## src/rtl/seq_reduce_gate.sv

```systemverilog
// Serial AND/OR/XOR/NAND reducer: folds a WIDTH-bit operand into one bit, CHUNK bits per clock.
// Optional SEQ_REDUCE_EARLY_EXIT_EN ends the fold as soon as the result is decided.
module seq_reduce_gate #(
   parameter int WIDTH = 8,
   parameter int CHUNK = 2
) (
   input  logic             clk,
   input  logic             rst,
   input  logic             in_valid,
   output logic             in_ready,
   input  logic [WIDTH-1:0] in_data,
   input  logic [1:0]       mode,
   output logic             out_valid,
   input  logic             out_ready,
   output logic             out,
   output logic             busy
);

   localparam int N     = WIDTH / CHUNK;
   localparam int IDX_W = (N > 1) ? $clog2(N) : 1;

   localparam logic [1:0] MODE_AND  = 2'b00;
   localparam logic [1:0] MODE_OR   = 2'b01;
   localparam logic [1:0] MODE_XOR  = 2'b10;
   localparam logic [1:0] MODE_NAND = 2'b11;

   generate
      if ((WIDTH < 2) || (CHUNK < 1) || (CHUNK > WIDTH) || ((WIDTH % CHUNK) != 0)) begin : g_bad_cfg
         $error("seq_reduce_gate: WIDTH must be >= 2 and a multiple of CHUNK, CHUNK in 1..WIDTH");
      end
   endgenerate

   typedef enum logic [1:0] {
      ST_IDLE = 2'b00,
      ST_RUN  = 2'b01,
      ST_HOLD = 2'b10
   } state_t;

   // Starting accumulator value for a mode: all-ones for AND-type, zero otherwise.
   function automatic logic mode_identity(input logic [1:0] op);
      logic r;
      case (op)
         MODE_AND:  r = 1'b1;
         MODE_NAND: r = 1'b1;
         MODE_OR:   r = 1'b0;
         MODE_XOR:  r = 1'b0;
         default:   r = 1'b0;
      endcase
      return r;
   endfunction

   // One fold step; NAND accumulates as AND and is inverted only on output.
   function automatic logic fold_chunk(input logic acc, input logic [CHUNK-1:0] c, input logic [1:0] op);
      logic r;
      case (op)
         MODE_OR:   r = acc | (|c);
         MODE_XOR:  r = acc ^ (^c);
         MODE_AND:  r = acc & (&c);
         MODE_NAND: r = acc & (&c);
         default:   r = acc & (&c);
      endcase
      return r;
   endfunction

   state_t             state_r;
   logic [WIDTH-1:0]   data_r;
   logic [1:0]         mode_r;
   logic               acc_r;
   logic [IDX_W-1:0]   idx_r;

   logic [CHUNK-1:0]   chunk_s;
   logic               fold_s;
   logic               last_s;
   logic               early_s;
   logic               done_s;

   // Select the current chunk (LSB first) and compute the next accumulator value.
   always_comb begin
      chunk_s = data_r[int'(idx_r) * CHUNK +: CHUNK];
      fold_s  = fold_chunk(acc_r, chunk_s, mode_r);
      last_s  = (idx_r == IDX_W'(N - 1));
   end

`ifdef SEQ_REDUCE_EARLY_EXIT_EN
   // A zero under AND/NAND or a one under OR cannot change any more; XOR never decides early.
   always_comb begin
      case (mode_r)
         MODE_AND:  early_s = ~fold_s;
         MODE_NAND: early_s = ~fold_s;
         MODE_OR:   early_s = fold_s;
         MODE_XOR:  early_s = 1'b0;
         default:   early_s = 1'b0;
      endcase
   end
`else
   // Without early exit every operation runs the full N folds.
   always_comb begin
      early_s = 1'b0;
   end
`endif

   // Fold completes on the last chunk, or earlier when the result is already decided.
   always_comb begin
      if (last_s || early_s) begin
         done_s = 1'b1;
      end else begin
         done_s = 1'b0;
      end
   end

   // Control FSM with all handshake outputs registered; reset wins over any handshake.
   always_ff @(posedge clk) begin
      if (rst) begin
         state_r   <= ST_IDLE;
         data_r    <= {WIDTH{1'b0}};
         mode_r    <= MODE_AND;
         acc_r     <= 1'b0;
         idx_r     <= {IDX_W{1'b0}};
         out       <= 1'b0;
         out_valid <= 1'b0;
         busy      <= 1'b0;
         in_ready  <= 1'b1;
      end else begin
         case (state_r)
            ST_IDLE: begin
               if (in_valid) begin
                  data_r   <= in_data;
                  mode_r   <= mode;
                  acc_r    <= mode_identity(mode);
                  idx_r    <= {IDX_W{1'b0}};
                  state_r  <= ST_RUN;
                  in_ready <= 1'b0;
                  busy     <= 1'b1;
               end else begin
                  state_r  <= ST_IDLE;
               end
            end
            ST_RUN: begin
               acc_r <= fold_s;
               if (done_s) begin
                  // idx is left alone here so it never wraps past the last chunk.
                  state_r   <= ST_HOLD;
                  out       <= (mode_r == MODE_NAND) ? ~fold_s : fold_s;
                  out_valid <= 1'b1;
               end else begin
                  idx_r   <= idx_r + IDX_W'(1);
                  state_r <= ST_RUN;
               end
            end
            ST_HOLD: begin
               if (out_ready) begin
                  state_r   <= ST_IDLE;
                  out_valid <= 1'b0;
                  busy      <= 1'b0;
                  in_ready  <= 1'b1;
               end else begin
                  state_r   <= ST_HOLD;
               end
            end
            default: begin
               state_r   <= ST_IDLE;
               out_valid <= 1'b0;
               busy      <= 1'b0;
               in_ready  <= 1'b1;
            end
         endcase
      end
   end

endmodule

```

## config.mk

```make
export PLATFORM = asap7
export DESIGN_NAME = seq_reduce_gate
export DESIGN_NICKNAME = d
export VERILOG_FILES = /design/src/rtl/seq_reduce_gate.sv
export SDC_FILE = /design/constraint.sdc
export NUM_CORES = 1
export LEC_CHECK = 0
export BUFFER_PORTS_ARGS = -buffer_cell BUFx4_ASAP7_75t_R
export CAP_MARGIN = 20
export CORE_ASPECT_RATIO = 0.6
export CORE_MARGIN = 3
export CORE_UTILIZATION = 25
export CORNER = TC
export DETAILED_ROUTE_END_ITERATION = 10
export GPL_TIMING_DRIVEN = 0
export PLACE_DENSITY = 0.5
export SLEW_MARGIN = 20
export SYNTH_ARGS = -nofsm -noshare
export SYNTH_HDL_FRONTEND = slang
export SYNTH_SLANG_ARGS = --single-unit
```

## constraint.sdc

```tcl
# times in ps, capacitances in fF
create_clock -name clk -period 320 [get_ports clk]
set_clock_uncertainty 20 [all_clocks]
set_input_delay 64 -clock clk [delete_from_list [all_inputs] [get_ports clk]]
set_output_delay 64 -clock clk [all_outputs]
set_load 3 [all_outputs]
```

==> tab_implementation.tex, run 1 <==
\begin{tabular}{lr}
\hline
Metric & Value \\
\hline
\multicolumn{2}{l}{\textbf{Outcome}} \\
Outcome & finished, final reports clean \\
\multicolumn{2}{l}{\textbf{Power and ir drop}} \\
Part of the power in combinational logic & 24.7\% \\
Internal Pwr Total & 0.000120 W \\
Part of the total power dissipated in sequential elements & 47.6\% \\
Static Leakage & 16.1 nW \\
Switching power & 0.0000472 W \\
IR Drop Worst-Case VDD & 2.32 mV \\
Clock network fraction of design power & 27.7\% \\
Switching part of the total power & 28.2\% \\
Cell Pwr Density & 8610 nW/um\^{}2 \\
\multicolumn{2}{l}{\textbf{Detailed routing}} \\
Via-per-instance ratio & 6.38 \\
Total length of routed M4 wires & 32 microns \\
Via count of the routed design & 1186 \\
DRT Pass-1 Iters & 2 \\
Post-route antenna net violation count & 0 \\
M3 WL post-DR & 133 microns \\
Total length of routed wires & 335 microns \\
Count of unresolved DRC violations after routing & 0 \\
Wire length the detailed router placed on M2 & 148 microns \\
DR iter-0 viols & 20 \\
Average detailed-routed wire length per instance & 1.80 microns \\
\multicolumn{2}{l}{\textbf{Layout}} \\
Number of diodes added for antenna fixing & 0 \\
Final core area utilization & 31.8\% \\
Share of layout cells above drive strength 1 & 45.1\% \\
Total number of nets in the final design & 157 \\
Synth-to-layout area growth & 21.6\% \\
Final Instance Count excl. Fillers & 186 \\
\multicolumn{2}{l}{\textbf{Timing}} \\
Unrepaired setup endpoints after global routing & no \\
Tcrit/Tclk final & 93.8\% \\
Number of endpoints failing setup at the final stage & 0 \\
Final Max Tran Viols & 0 \\
Number of hold-slack violations in the final timing report & 0 \\
F\_max & 3.33 GHz \\
Tightest slew margin relative to the limit & 79.9\% \\
Worst slew pin tran & 64.2 ps \\
Minimum clock period after layout & 300 ps \\
Final sum of negative setup slack & 0 ps \\
\multicolumn{2}{l}{\textbf{Die}} \\
Floorplan die height & 12.2 microns \\
Overall die width & 16.3 microns \\
Total Die Area & 199 sq um \\
Number of top-level pins & 18 \\
Core Area & 60.9 sq um \\
Initial Utilization & 26.2\% \\
Number of standard-cell rows in the floorplan & 22 \\
\multicolumn{2}{l}{\textbf{Synth}} \\
Number of distinct library cells after synthesis & 27 \\
Most common cell in the synthesized netlist & DFFHQNx1 \\
Area of the mapped netlist & 16.0 sq um \\
Count of state elements after synthesis & 19 \\
Most area-consuming cells after synthesis & DFFHQNx1 35\%, OA211x2 8.8\%, AO211x2 5.8\%, AOI211x1 5.5\%, NAND2x1 5.5\% \\
Share of the synthesized area in the top cell type & 34.7\% \\
Warning count from the yosys run & 1 \\
Commonest cells in the netlist & 19 x DFFHQNx1, 14 x INVx1, 12 x OA211x2 \\
Post-synth top area cell & DFFHQNx1 \\
Post-synthesis cell count & 121 \\
Fraction of the yosys area taken by sequential cells & 34.7\% \\
Post-synthesis async set-or-reset flop share & 0\% \\
Synthesized area per cell & 0.132 sq um \\
Net count after synthesis & 135 \\
Top FF cell, synth & DFFHQNx1 \\
\multicolumn{2}{l}{\textbf{Clock network}} \\
Deepest clock path buffer count & 2 \\
Worst-path clk slew & 37 ps \\
Post-cts hold buffer count & 0 \\
Master cell of the clock root buffer & BUFx2 \\
TritonCTS Sinks & 19 \\
Post-CTS Setup Repair Bufs & 0 \\
Cts bufs inserted & 3 \\
TritonCTS clock tree & done \\
CTS-repair resized insts & 0 \\
Number of H-tree levels & 1 \\
Later-pin clock latency in the skew report & 48 ps \\
\multicolumn{2}{l}{\textbf{Global routing}} \\
Via count of the first global-routing pass & 1083 \\
First-pass GRT wire length & 532 microns \\
Global-route congestion overflow total & 0 \\
Pin count of the biggest net entering global routing & 12 \\
Global routing usage summed across all routing layers & 2.09\% \\
\multicolumn{2}{l}{\textbf{Setup path}} \\
Critical path startpoint category & flip-flop \\
Worst endpoint data arrival time & 332 ps \\
Type of the worst setup path & reg2reg \\
Critical path fanouts, max & 10 \\
Required time of the critical path & 352 ps \\
Worst setup slack for register-to-register paths & 20 ps \\
CP Capture Type & flip-flop \\
Depth of the worst register-to-register path & 6 \\
\multicolumn{2}{l}{\textbf{Placement}} \\
Count of input and output buffers & 17 \\
Number of placed instances with taps included & 182 \\
Routability-driven placement congestion ratio & 0.499 \\
DP HPWL & 276 microns \\
\multicolumn{2}{l}{\textbf{Min path}} \\
Class of the worst hold path & in2reg \\
Worst Hold Depth & 2 \\
\multicolumn{2}{l}{\textbf{Flow run}} \\
MaxCap Viol Count & 0 \\
\hline
\end{tabular}
[cells by family (layout without fill, tap and decap cells)]
group	Yosys count	in the layout	share of synthesized area [%]
flops	19	19	34.7
compound gates	39	39	33.0
buf+inv	21	42	7.49
xor+xnor	1	1	1.00
simple gates	41	41	23.8
[per-layer routing]
layer / vias to the layer above / GRT usage (%) / part of all wire, %
M5: 0 / 0.863 / 6.3
M1: 476 / - / -
M4: 18 / 1.45 / 9.6
M6: 0 / 0 / 0
M2: 643 / 4.68 / 44
M7: - / 0 / 0
M3: 49 / 3.34 / 40
[path summary, 6_finish.rpt]
path,start,endpoint
max,idx_r[0],acc_r
min,rst,out_valid
max reg2reg,idx_r[0],acc_r
min reg2reg,out_valid,out_valid
[layout by cell type (no fill, tap or decap)]
master    instances
OR2x2             4
NAND2x1          10
XOR2x2            1
AO21x1            1
BUFx6f            1
AND4x1            2
DFFHQNx1         19
OAI21x1           2
OR3x1             7
AO211x2           4
OR5x1             1
AND3x1            6
BUFx2             7
BUFx10            1
OA21x2            8
BUFx4            17
OAI22x1           1
NOR3x1            2
AO22x1            3
NOR2x1            2
AOI211x1          5
INVx1            14
AOI21x1           1
OR4x1             1
AND2x2            6
OA33x2            1
INVx3             2
OA211x2          12
AO32x1            1
[power by group through the flow]
stage	combinational, W	sequential, W	clock [W]
after CTS	0.0000416	0.0000795	0.0000470
after detailed placement	0.0000414	0.0000826	0
after global routing	0.0000434	0.0000798	0.0000499
final	0.0000413	0.0000795	0.0000463
after global placement	0.0000412	0.0000826	0
after floorplan	0.0000325	0.0000820	0
[sequential cells by signal, indices dropped and copies added (netlist names)]
register	flops
acc_r	1
busy	1
data_r	8
idx_r	2
in_ready	1
mode_r	2
out	1
out_valid	1
state_r	2
[final cells by class]
| cell class | instances | area [sq um] |
|---|---|---|
| fill | 281 | 41.5 |
| multi-input combinational | 81 | 9.23 |
| sequential | 19 | 5.54 |
| timing repair buffer | 17 | 1.74 |
| tap | 44 | 1.28 |
| inverter | 16 | 0.758 |
| buffer | 5 | 0.437 |
| clock buffer | 4 | 0.423 |
[worst max-delay path: stages (launching register included)]
cell and delay (ps):
DFFHQNx1 82, INVx3 32, AOI211x1 36, OA211x2 44, OA21x2 26, OR3x1 31, AO32x1 32
[metrics by stage]
step / instance area (sq um) / total power (W) / hold WS, ps / setup slack (ps)
3_3_place_gp: 19.0 / 0.000124 / 38.7 / 23.1
6_report: 19.4 / 0.000167 / 10.4 / 19.9
2_1_floorplan: 16.0 / 0.000115 / 35.8 / 43.1
5_1_grt: 19.4 / 0.000173 / 8.74 / 9.67
3_5_place_dp: 19.0 / 0.000124 / 39.0 / 20.4
4_1_cts: 19.4 / 0.000168 / 10.3 / 19.2
(Power assumes the default switching activity.)
==> run 2, diff against run 1 <==
Settings changed: PLACE_DENSITY 0.5 to 0.53, RECOVER_POWER set to 100.
==> tab_implementation.tex, run 2 (synthesis results as in run 1) <==
\begin{tabular}{lr}
\hline
Metric & Value \\
\hline
\multicolumn{2}{l}{\textbf{Detailed routing}} \\
M3 WL post-DR & 108 microns (was 133 microns) \\
Count of unresolved DRC violations after routing & 0 (unchanged) \\
Post-route antenna net violation count & 0 (unchanged) \\
Average detailed-routed wire length per instance & 1.77 microns (was 1.80 microns) \\
Wire length the detailed router placed on M2 & 171 microns (was 148 microns) \\
Highest metal layer used by the detailed router & M5 (unchanged) \\
DR iter-0 viols & 24 (was 20) \\
DRT Pass-1 Iters & 3 (was 2) \\
Via-per-instance ratio & 6.16 (was 6.38) \\
Total length of routed M4 wires & 49 microns (was 32 microns) \\
Via count of the routed design & 1145 (was 1186) \\
Total length of routed wires & 330 microns (was 335 microns) \\
\multicolumn{2}{l}{\textbf{Min path}} \\
WHS Endpoint & out\_valid (unchanged) \\
Class of the worst hold path & in2reg (unchanged) \\
Launch instance of the worst min-delay path & rst (unchanged) \\
Worst Hold Depth & 2 (unchanged) \\
\multicolumn{2}{l}{\textbf{Die}} \\
Floorplan die height & 12.2 microns (unchanged) \\
Overall die width & 16.3 microns (unchanged) \\
Initial Utilization & 26.2\% (unchanged) \\
Core Area & 60.9 sq um (unchanged) \\
Total Die Area & 199 sq um (unchanged) \\
Number of top-level pins & 18 (unchanged) \\
Number of standard-cell rows in the floorplan & 22 (unchanged) \\
\multicolumn{2}{l}{\textbf{Placement}} \\
Instance area at placement & 19.0 sq um (unchanged) \\
Routability-driven placement congestion ratio & 0.505 (was 0.499) \\
DP HPWL & 284 microns (was 276 microns) \\
Number of placed instances with taps included & 182 (unchanged) \\
Count of input and output buffers & 17 (unchanged) \\
\multicolumn{2}{l}{\textbf{Flow run}} \\
MaxCap Viol Count & 0 (unchanged) \\
\multicolumn{2}{l}{\textbf{Layout}} \\
Total number of nets in the final design & 157 (unchanged) \\
Final Instance Count excl. Fillers & 186 (unchanged) \\
Most common cell after layout, fill and taps aside & DFFHQNx1 (unchanged) \\
Cell area after layout & 19.3 sq um (was 19.4 sq um) \\
Share of layout cells above drive strength 1 & 45.1\% (unchanged) \\
Leading cell types in the layout, fill and taps excluded & 19 x DFFHQNx1, 17 x BUFx4, 14 x INVx1 (unchanged) \\
Synth-to-layout area growth & 20.6\% (was 21.6\%) \\
Biggest register & data\_r (unchanged) \\
Fill count & 296 (was 281) \\
Number of diodes added for antenna fixing & 0 (unchanged) \\
Flip-flop count of the largest register after layout & 8 (unchanged) \\
\multicolumn{2}{l}{\textbf{Clock network}} \\
Worst-path clk slew & 34 ps (was 37 ps) \\
Number of H-tree levels & 1 (unchanged) \\
Post-CTS Setup Repair Bufs & 0 (unchanged) \\
Deepest clock path buffer count & 2 (unchanged) \\
Later-pin clock latency in the skew report & 47 ps (was 48 ps) \\
TritonCTS clock tree & done (unchanged) \\
CTS-repair resized insts & 0 (unchanged) \\
TritonCTS Sinks & 19 (unchanged) \\
Master cell of the clock root buffer & BUFx2 (unchanged) \\
Cts bufs inserted & 3 (unchanged) \\
Post-cts hold buffer count & 0 (unchanged) \\
\multicolumn{2}{l}{\textbf{Setup path}} \\
Required time of the critical path & 349 ps (was 352 ps) \\
Largest stage delay on the critical path & 78 ps (was 82 ps) \\
Critical path startpoint category & flip-flop (unchanged) \\
Critical path fanouts, max & 10 (unchanged) \\
CP Capture Type & flip-flop (unchanged) \\
Source of the critical timing path & idx\_r[0] (unchanged) \\
End of the worst register-to-register path & acc\_r (unchanged) \\
Worst path top cell family by delay & compound AO/OA/AOI/OAI gates (unchanged) \\
Number of buffer and inverter stages on the critical path & 1 (unchanged) \\
Depth of the worst register-to-register path & 6 (unchanged) \\
Worst endpoint data arrival time & 332 ps (about the same) \\
Type of the worst setup path & reg2reg (unchanged) \\
Slowest cell on crit path & DFFHQNx1 (unchanged) \\
Launch point of the worst reg-to-reg path & idx\_r[0] (unchanged) \\
Worst setup slack for register-to-register paths & 17 ps (was 20 ps) \\
Worst-path cell chain & INVx2 > AOI211x1 > OA211x2 > OA21x2 > OR3x1 > AO32x1 (was INVx3 > AOI211x1 > OA211x2 > OA21x2 > OR3x1 > AO32x1) \\
\multicolumn{2}{l}{\textbf{Power and ir drop}} \\
Static Leakage & 15.9 nW (was 16.1 nW) \\
Clock network fraction of design power & 22.2\% (was 27.7\%) \\
Internal Pwr Total & 0.000110 W (was 0.000120 W) \\
Switching power & 0.0000455 W (was 0.0000472 W) \\
Switching part of the total power & 29.3\% (was 28.2\%) \\
Cell Pwr Density & 8070 nW/um\^{}2 (was 8610 nW/um\^{}2) \\
IR Drop Worst-Case VDD & 2.45 mV (was 2.32 mV) \\
Part of the total power dissipated in sequential elements & 51.2\% (was 47.6\%) \\
Part of the power in combinational logic & 26.6\% (was 24.7\%) \\
\multicolumn{2}{l}{\textbf{Timing}} \\
Tightest slew margin relative to the limit & 81.3\% (was 79.9\%) \\
Minimum clock period after layout & 303 ps (was 300 ps) \\
Unrepaired setup endpoints after global routing & no (unchanged) \\
Tcrit/Tclk final & 94.7\% (was 93.8\%) \\
Number of hold-slack violations in the final timing report & 0 (unchanged) \\
Worst slew pin tran & 59.8 ps (was 64.2 ps) \\
Final Max Tran Viols & 0 (unchanged) \\
F\_max & 3.30 GHz (was 3.33 GHz) \\
Number of endpoints failing setup at the final stage & 0 (unchanged) \\
Final sum of negative setup slack & 0 ps (unchanged) \\
\multicolumn{2}{l}{\textbf{Outcome}} \\
Outcome & finished, final reports clean (unchanged) \\
\multicolumn{2}{l}{\textbf{Global routing}} \\
Pin count of the biggest net entering global routing & 11 (was 12) \\
Global-route congestion overflow total & 0 (unchanged) \\
Global routing usage summed across all routing layers & 2.03\% (was 2.09\%) \\
First-pass GRT wire length & 507 microns (was 532 microns) \\
Via count of the first global-routing pass & 1026 (was 1083) \\
\hline
\end{tabular}
## run 2: cell count changes in the layout (fill, tap and decap cells not counted)
cell	delta
BUFx10	-1
BUFx2	+1
INVx2	+1
INVx3	-1
## run 2: worst register-to-register path, stage delays in order, from the launching register on
cell	delay, ps
DFFHQNx1	78
INVx2	39
AOI211x1	37
OA211x2	46
OA21x2	26
OR3x1	28
AO32x1	31
## run 2: final cells by class
class | count | area, sq um | area share (%)
inverter | 16 | 0.744 | 3.86
sequential | 19 | 5.54 | 28.8
clock buffer | 4 | 0.292 | 1.51
tap | 44 | 1.28 | 6.66
buffer | 5 | 0.437 | 2.27
multi-input combinational | 81 | 9.23 | 47.9
timing repair buffer | 17 | 1.74 | 9.01
## run 2: metrics by stage
| stage | hold WS (ps) | utilization, % | total power (W) | setup WS [ps] |
|---|---|---|---|---|
| 2_1_floorplan | 35.8 | - | 0.000115 | 43.1 |
| 3_3_place_gp | 38.0 | 31.1 | 0.000124 | 25.8 |
| 3_5_place_dp | 38.1 | 31.1 | 0.000124 | 26.0 |
| 4_1_cts | 11.7 | 31.6 | 0.000157 | 25.8 |
| 5_1_grt | 9.53 | 31.6 | 0.000161 | 8.86 |
| 6_report | 11.7 | 31.6 | 0.000155 | 17.1 |
## run 2: worst max path at each step
stage	endpoint	slack (ps)	cells after the start
after floorplan	acc_r	43	6
after global placement	out	26	6
after detailed placement	out	26	6
after CTS	acc_r	26	6
after global routing	out	9	6
final	acc_r	17	6
## run 2: power by group through the flow
stage | combinational (W) | clock [W] | sequential (W)
finish | 0.0000413 | 0.0000345 | 0.0000795
global route | 0.0000434 | 0.0000372 | 0.0000799
CTS | 0.0000416 | 0.0000355 | 0.0000797
detailed placement | 0.0000414 | 0 | 0.0000826
global placement | 0.0000411 | 0 | 0.0000826
floorplan | 0.0000325 | 0 | 0.0000820
## run 2: per-layer routing
| metal | up-vias | track usage (%) |
|---|---|---|
| M5 | 0 | 0.181 |
| M2 | 612 | 5.33 |
| M3 | 55 | 2.63 |
| M7 | - | 0 |
| M1 | 476 | - |
| M6 | 0 | 0 |
| M4 | 2 | 1.92 |
==> run 3, diff against run 2 <==
Settings changed: HOLD_SLACK_MARGIN set to 12.0, REMOVE_ABC_BUFFERS set to 1.
==> tab_implementation.tex, run 3 (synthesis results as in run 1) <==
\begin{tabular}{lr}
\hline
Metric & Value \\
\hline
\multicolumn{2}{l}{\textbf{Detailed routing}} \\
Via count of the routed design & 1128 (was 1145) \\
Total length of routed wires & 327 microns (was 330 microns) \\
DR iter-0 viols & 30 (was 24) \\
Post-route antenna net violation count & 0 (unchanged) \\
DRT Pass-1 Iters & 2 (was 3) \\
Total length of routed M4 wires & 42 microns (was 49 microns) \\
Count of unresolved DRC violations after routing & 0 (unchanged) \\
Wire length the detailed router placed on M2 & 155 microns (was 171 microns) \\
M3 WL post-DR & 118 microns (was 108 microns) \\
Average detailed-routed wire length per instance & 1.80 microns (was 1.77 microns) \\
Via-per-instance ratio & 6.20 (was 6.16) \\
\multicolumn{2}{l}{\textbf{Global routing}} \\
Global routing usage summed across all routing layers & 2.04\% (was 2.03\%) \\
Pin count of the biggest net entering global routing & 24 (was 11) \\
M2 capacity usage during global routing & 4.89\% (was 5.33\%) \\
Global-route congestion overflow total & 0 (unchanged) \\
Via count of the first global-routing pass & 1090 (was 1026) \\
First-pass GRT wire length & 527 microns (was 507 microns) \\
M4 usage in global routing & 1.83\% (was 1.92\%) \\
GR Layer Usage M3 & 2.89\% (was 2.63\%) \\
Global-route layer with the greatest usage & M2 (unchanged) \\
\multicolumn{2}{l}{\textbf{Layout}} \\
Synth-to-layout area growth & 18.5\% (was 20.6\%) \\
Most common cell after layout, fill and taps aside & DFFHQNx1 (unchanged) \\
Fill count & 297 (was 296) \\
Biggest register & data\_r (unchanged) \\
Leading cell types in the layout, fill and taps excluded & 19 x DFFHQNx1, 17 x BUFx4, 14 x INVx1 (unchanged) \\
Share of layout cells above drive strength 1 & 44.2\% (was 45.1\%) \\
Final core area utilization & 31.1\% (was 31.6\%) \\
Total number of nets in the final design & 153 (was 157) \\
Number of diodes added for antenna fixing & 0 (unchanged) \\
Sequential cell area in the final layout & 5.54 sq um (unchanged) \\
Flip-flop count of the largest register after layout & 8 (unchanged) \\
Multi-input logic area & 9.24 sq um (was 9.23 sq um) \\
\multicolumn{2}{l}{\textbf{Clock network}} \\
TritonCTS Sinks & 19 (unchanged) \\
Number of H-tree levels & 1 (unchanged) \\
Master cell of the clock root buffer & BUFx2 (unchanged) \\
Later-pin clock latency in the skew report & 47 ps (about the same) \\
Deepest clock path buffer count & 2 (unchanged) \\
Worst-path clk slew & 32 ps (was 34 ps) \\
Cts bufs inserted & 3 (unchanged) \\
TritonCTS clock tree & done (unchanged) \\
Post-CTS Setup Repair Bufs & 0 (unchanged) \\
\multicolumn{2}{l}{\textbf{Min path}} \\
Launch instance of the worst min-delay path & rst (unchanged) \\
WHS Endpoint & out\_valid (unchanged) \\
Worst Hold Depth & 3 (was 2) \\
Class of the worst hold path & in2reg (unchanged) \\
\multicolumn{2}{l}{\textbf{Setup path}} \\
End of the worst register-to-register path & acc\_r (unchanged) \\
Depth of the worst register-to-register path & 6 (unchanged) \\
Critical path startpoint category & flip-flop (unchanged) \\
Number of buffer and inverter stages on the critical path & 1 (unchanged) \\
Slowest cell on crit path & DFFHQNx1 (unchanged) \\
Largest stage delay on the critical path & 80 ps (was 78 ps) \\
Worst-path cell chain & INVx3 > AOI211x1 > OA211x2 > OA21x2 > OR3x1 > AO32x1 (was INVx2 > AOI211x1 > OA211x2 > OA21x2 > OR3x1 > AO32x1) \\
Critical path fanouts, max & 10 (unchanged) \\
Worst endpoint data arrival time & 327 ps (was 332 ps) \\
Worst setup slack for register-to-register paths & 21 ps (was 17 ps) \\
Worst path top cell family by delay & compound AO/OA/AOI/OAI gates (unchanged) \\
Type of the worst setup path & reg2reg (unchanged) \\
CP Capture Type & flip-flop (unchanged) \\
Launch point of the worst reg-to-reg path & idx\_r[0] (unchanged) \\
Required time of the critical path & 347 ps (was 349 ps) \\
\multicolumn{2}{l}{\textbf{Timing}} \\
Number of endpoints failing setup at the final stage & 0 (unchanged) \\
Final setup margin & 20.9 ps (was 17.1 ps) \\
Minimum clock period after layout & 299 ps (was 303 ps) \\
Number of hold-slack violations in the final timing report & 0 (unchanged) \\
Unrepaired setup endpoints after global routing & no (unchanged) \\
Tightest slew margin relative to the limit & 67.7\% (was 81.3\%) \\
Worst slew pin tran & 103 ps (was 59.8 ps) \\
F\_max & 3.34 GHz (was 3.30 GHz) \\
Tcrit/Tclk final & 93.5\% (was 94.7\%) \\
Final Max Tran Viols & 0 (unchanged) \\
Final sum of negative setup slack & 0 ps (unchanged) \\
\multicolumn{2}{l}{\textbf{Power and ir drop}} \\
IR Drop Worst-Case VDD & 2.36 mV (was 2.45 mV) \\
Static Leakage & 15.3 nW (was 15.9 nW) \\
Cell Pwr Density & 8140 nW/um\^{}2 (was 8070 nW/um\^{}2) \\
\multicolumn{2}{l}{\textbf{Placement}} \\
DP HPWL & 267 microns (was 284 microns) \\
Post-Place Setup Slack & 8.07 ps (was 26.0 ps) \\
Count of input and output buffers & 17 (unchanged) \\
Routability-driven placement congestion ratio & 0.497 (was 0.505) \\
\multicolumn{2}{l}{\textbf{Die}} \\
Number of top-level pins & 18 (unchanged) \\
Initial Utilization & 26.2\% (unchanged) \\
Core Area & 60.9 sq um (unchanged) \\
Number of standard-cell rows in the floorplan & 22 (unchanged) \\
Floorplan die height & 12.2 microns (unchanged) \\
Overall die width & 16.3 microns (unchanged) \\
Total Die Area & 199 sq um (unchanged) \\
\multicolumn{2}{l}{\textbf{Flow run}} \\
MaxCap Viol Count & 0 (unchanged) \\
\multicolumn{2}{l}{\textbf{Outcome}} \\
Outcome & finished, final reports clean (unchanged) \\
\hline
\end{tabular}
run 3: stage by stage:
stage	instance area (sq um)	total power, W	hold slack (ps)	instances
3_5_place_dp	18.5	0.000123	40.2	177
2_1_floorplan	15.5	0.000113	35.8	116
5_1_grt	18.9	0.000161	25.8	182
4_1_cts	18.9	0.000157	27.5	182
6_report	18.9	0.000154	28.3	182
3_3_place_gp	18.5	0.000122	38.1	177
run 3: worst max path at each step:
stage / start / endpoint / depth (start not counted)
after floorplan: state_r[1] / mode_r[0] / 4
after global placement: state_r[1] / mode_r[1] / 4
after detailed placement: state_r[1] / mode_r[1] / 4
after CTS: state_r[1] / mode_r[1] / 4
after global routing: idx_r[0] / out / 6
final: idx_r[0] / acc_r / 6
run 3: routing by layer:
metal / up-vias / share of wire (%)
M1: 468 / -
M2: 602 / 47
M3: 49 / 36
M4: 9 / 13
M5: 0 / 3.4
M6: 0 / 0
M7: - / 0
run 3: power by group:
part,internal (W),switching [W],leakage (nW)
registers,0.0000752,0.00000554,4.27
logic,0.0000212,0.0000179,10.7
clock network,0.0000128,0.0000215,0.273
run 3: area by class of cell:
| class | count | share of cell area (%) |
|---|---|---|
| multi-input cells | 81 | 48.8 |
| flip-flops and latches | 19 | 29.3 |
| repair buffers | 18 | 9.55 |
| well taps | 44 | 6.78 |
| inverters | 16 | 4.01 |
| clock buffers | 4 | 1.54 |
run 3: timing repair:
item                                    CTS  global route
hold buffers                              1             0
endpoints found under the hold margin     1             0
endpoints found under the setup margin    0             2
gates resized for setup                   0             1
run 3: worst reg2reg max path, delay by kind of cell (launching register included):
| family | cells | stage delay [ps] |
|---|---|---|
| compound gates | 4 | 139 |
| flops | 1 | 80 |
| buf+inv | 1 | 33 |
| simple gates | 1 | 28 |
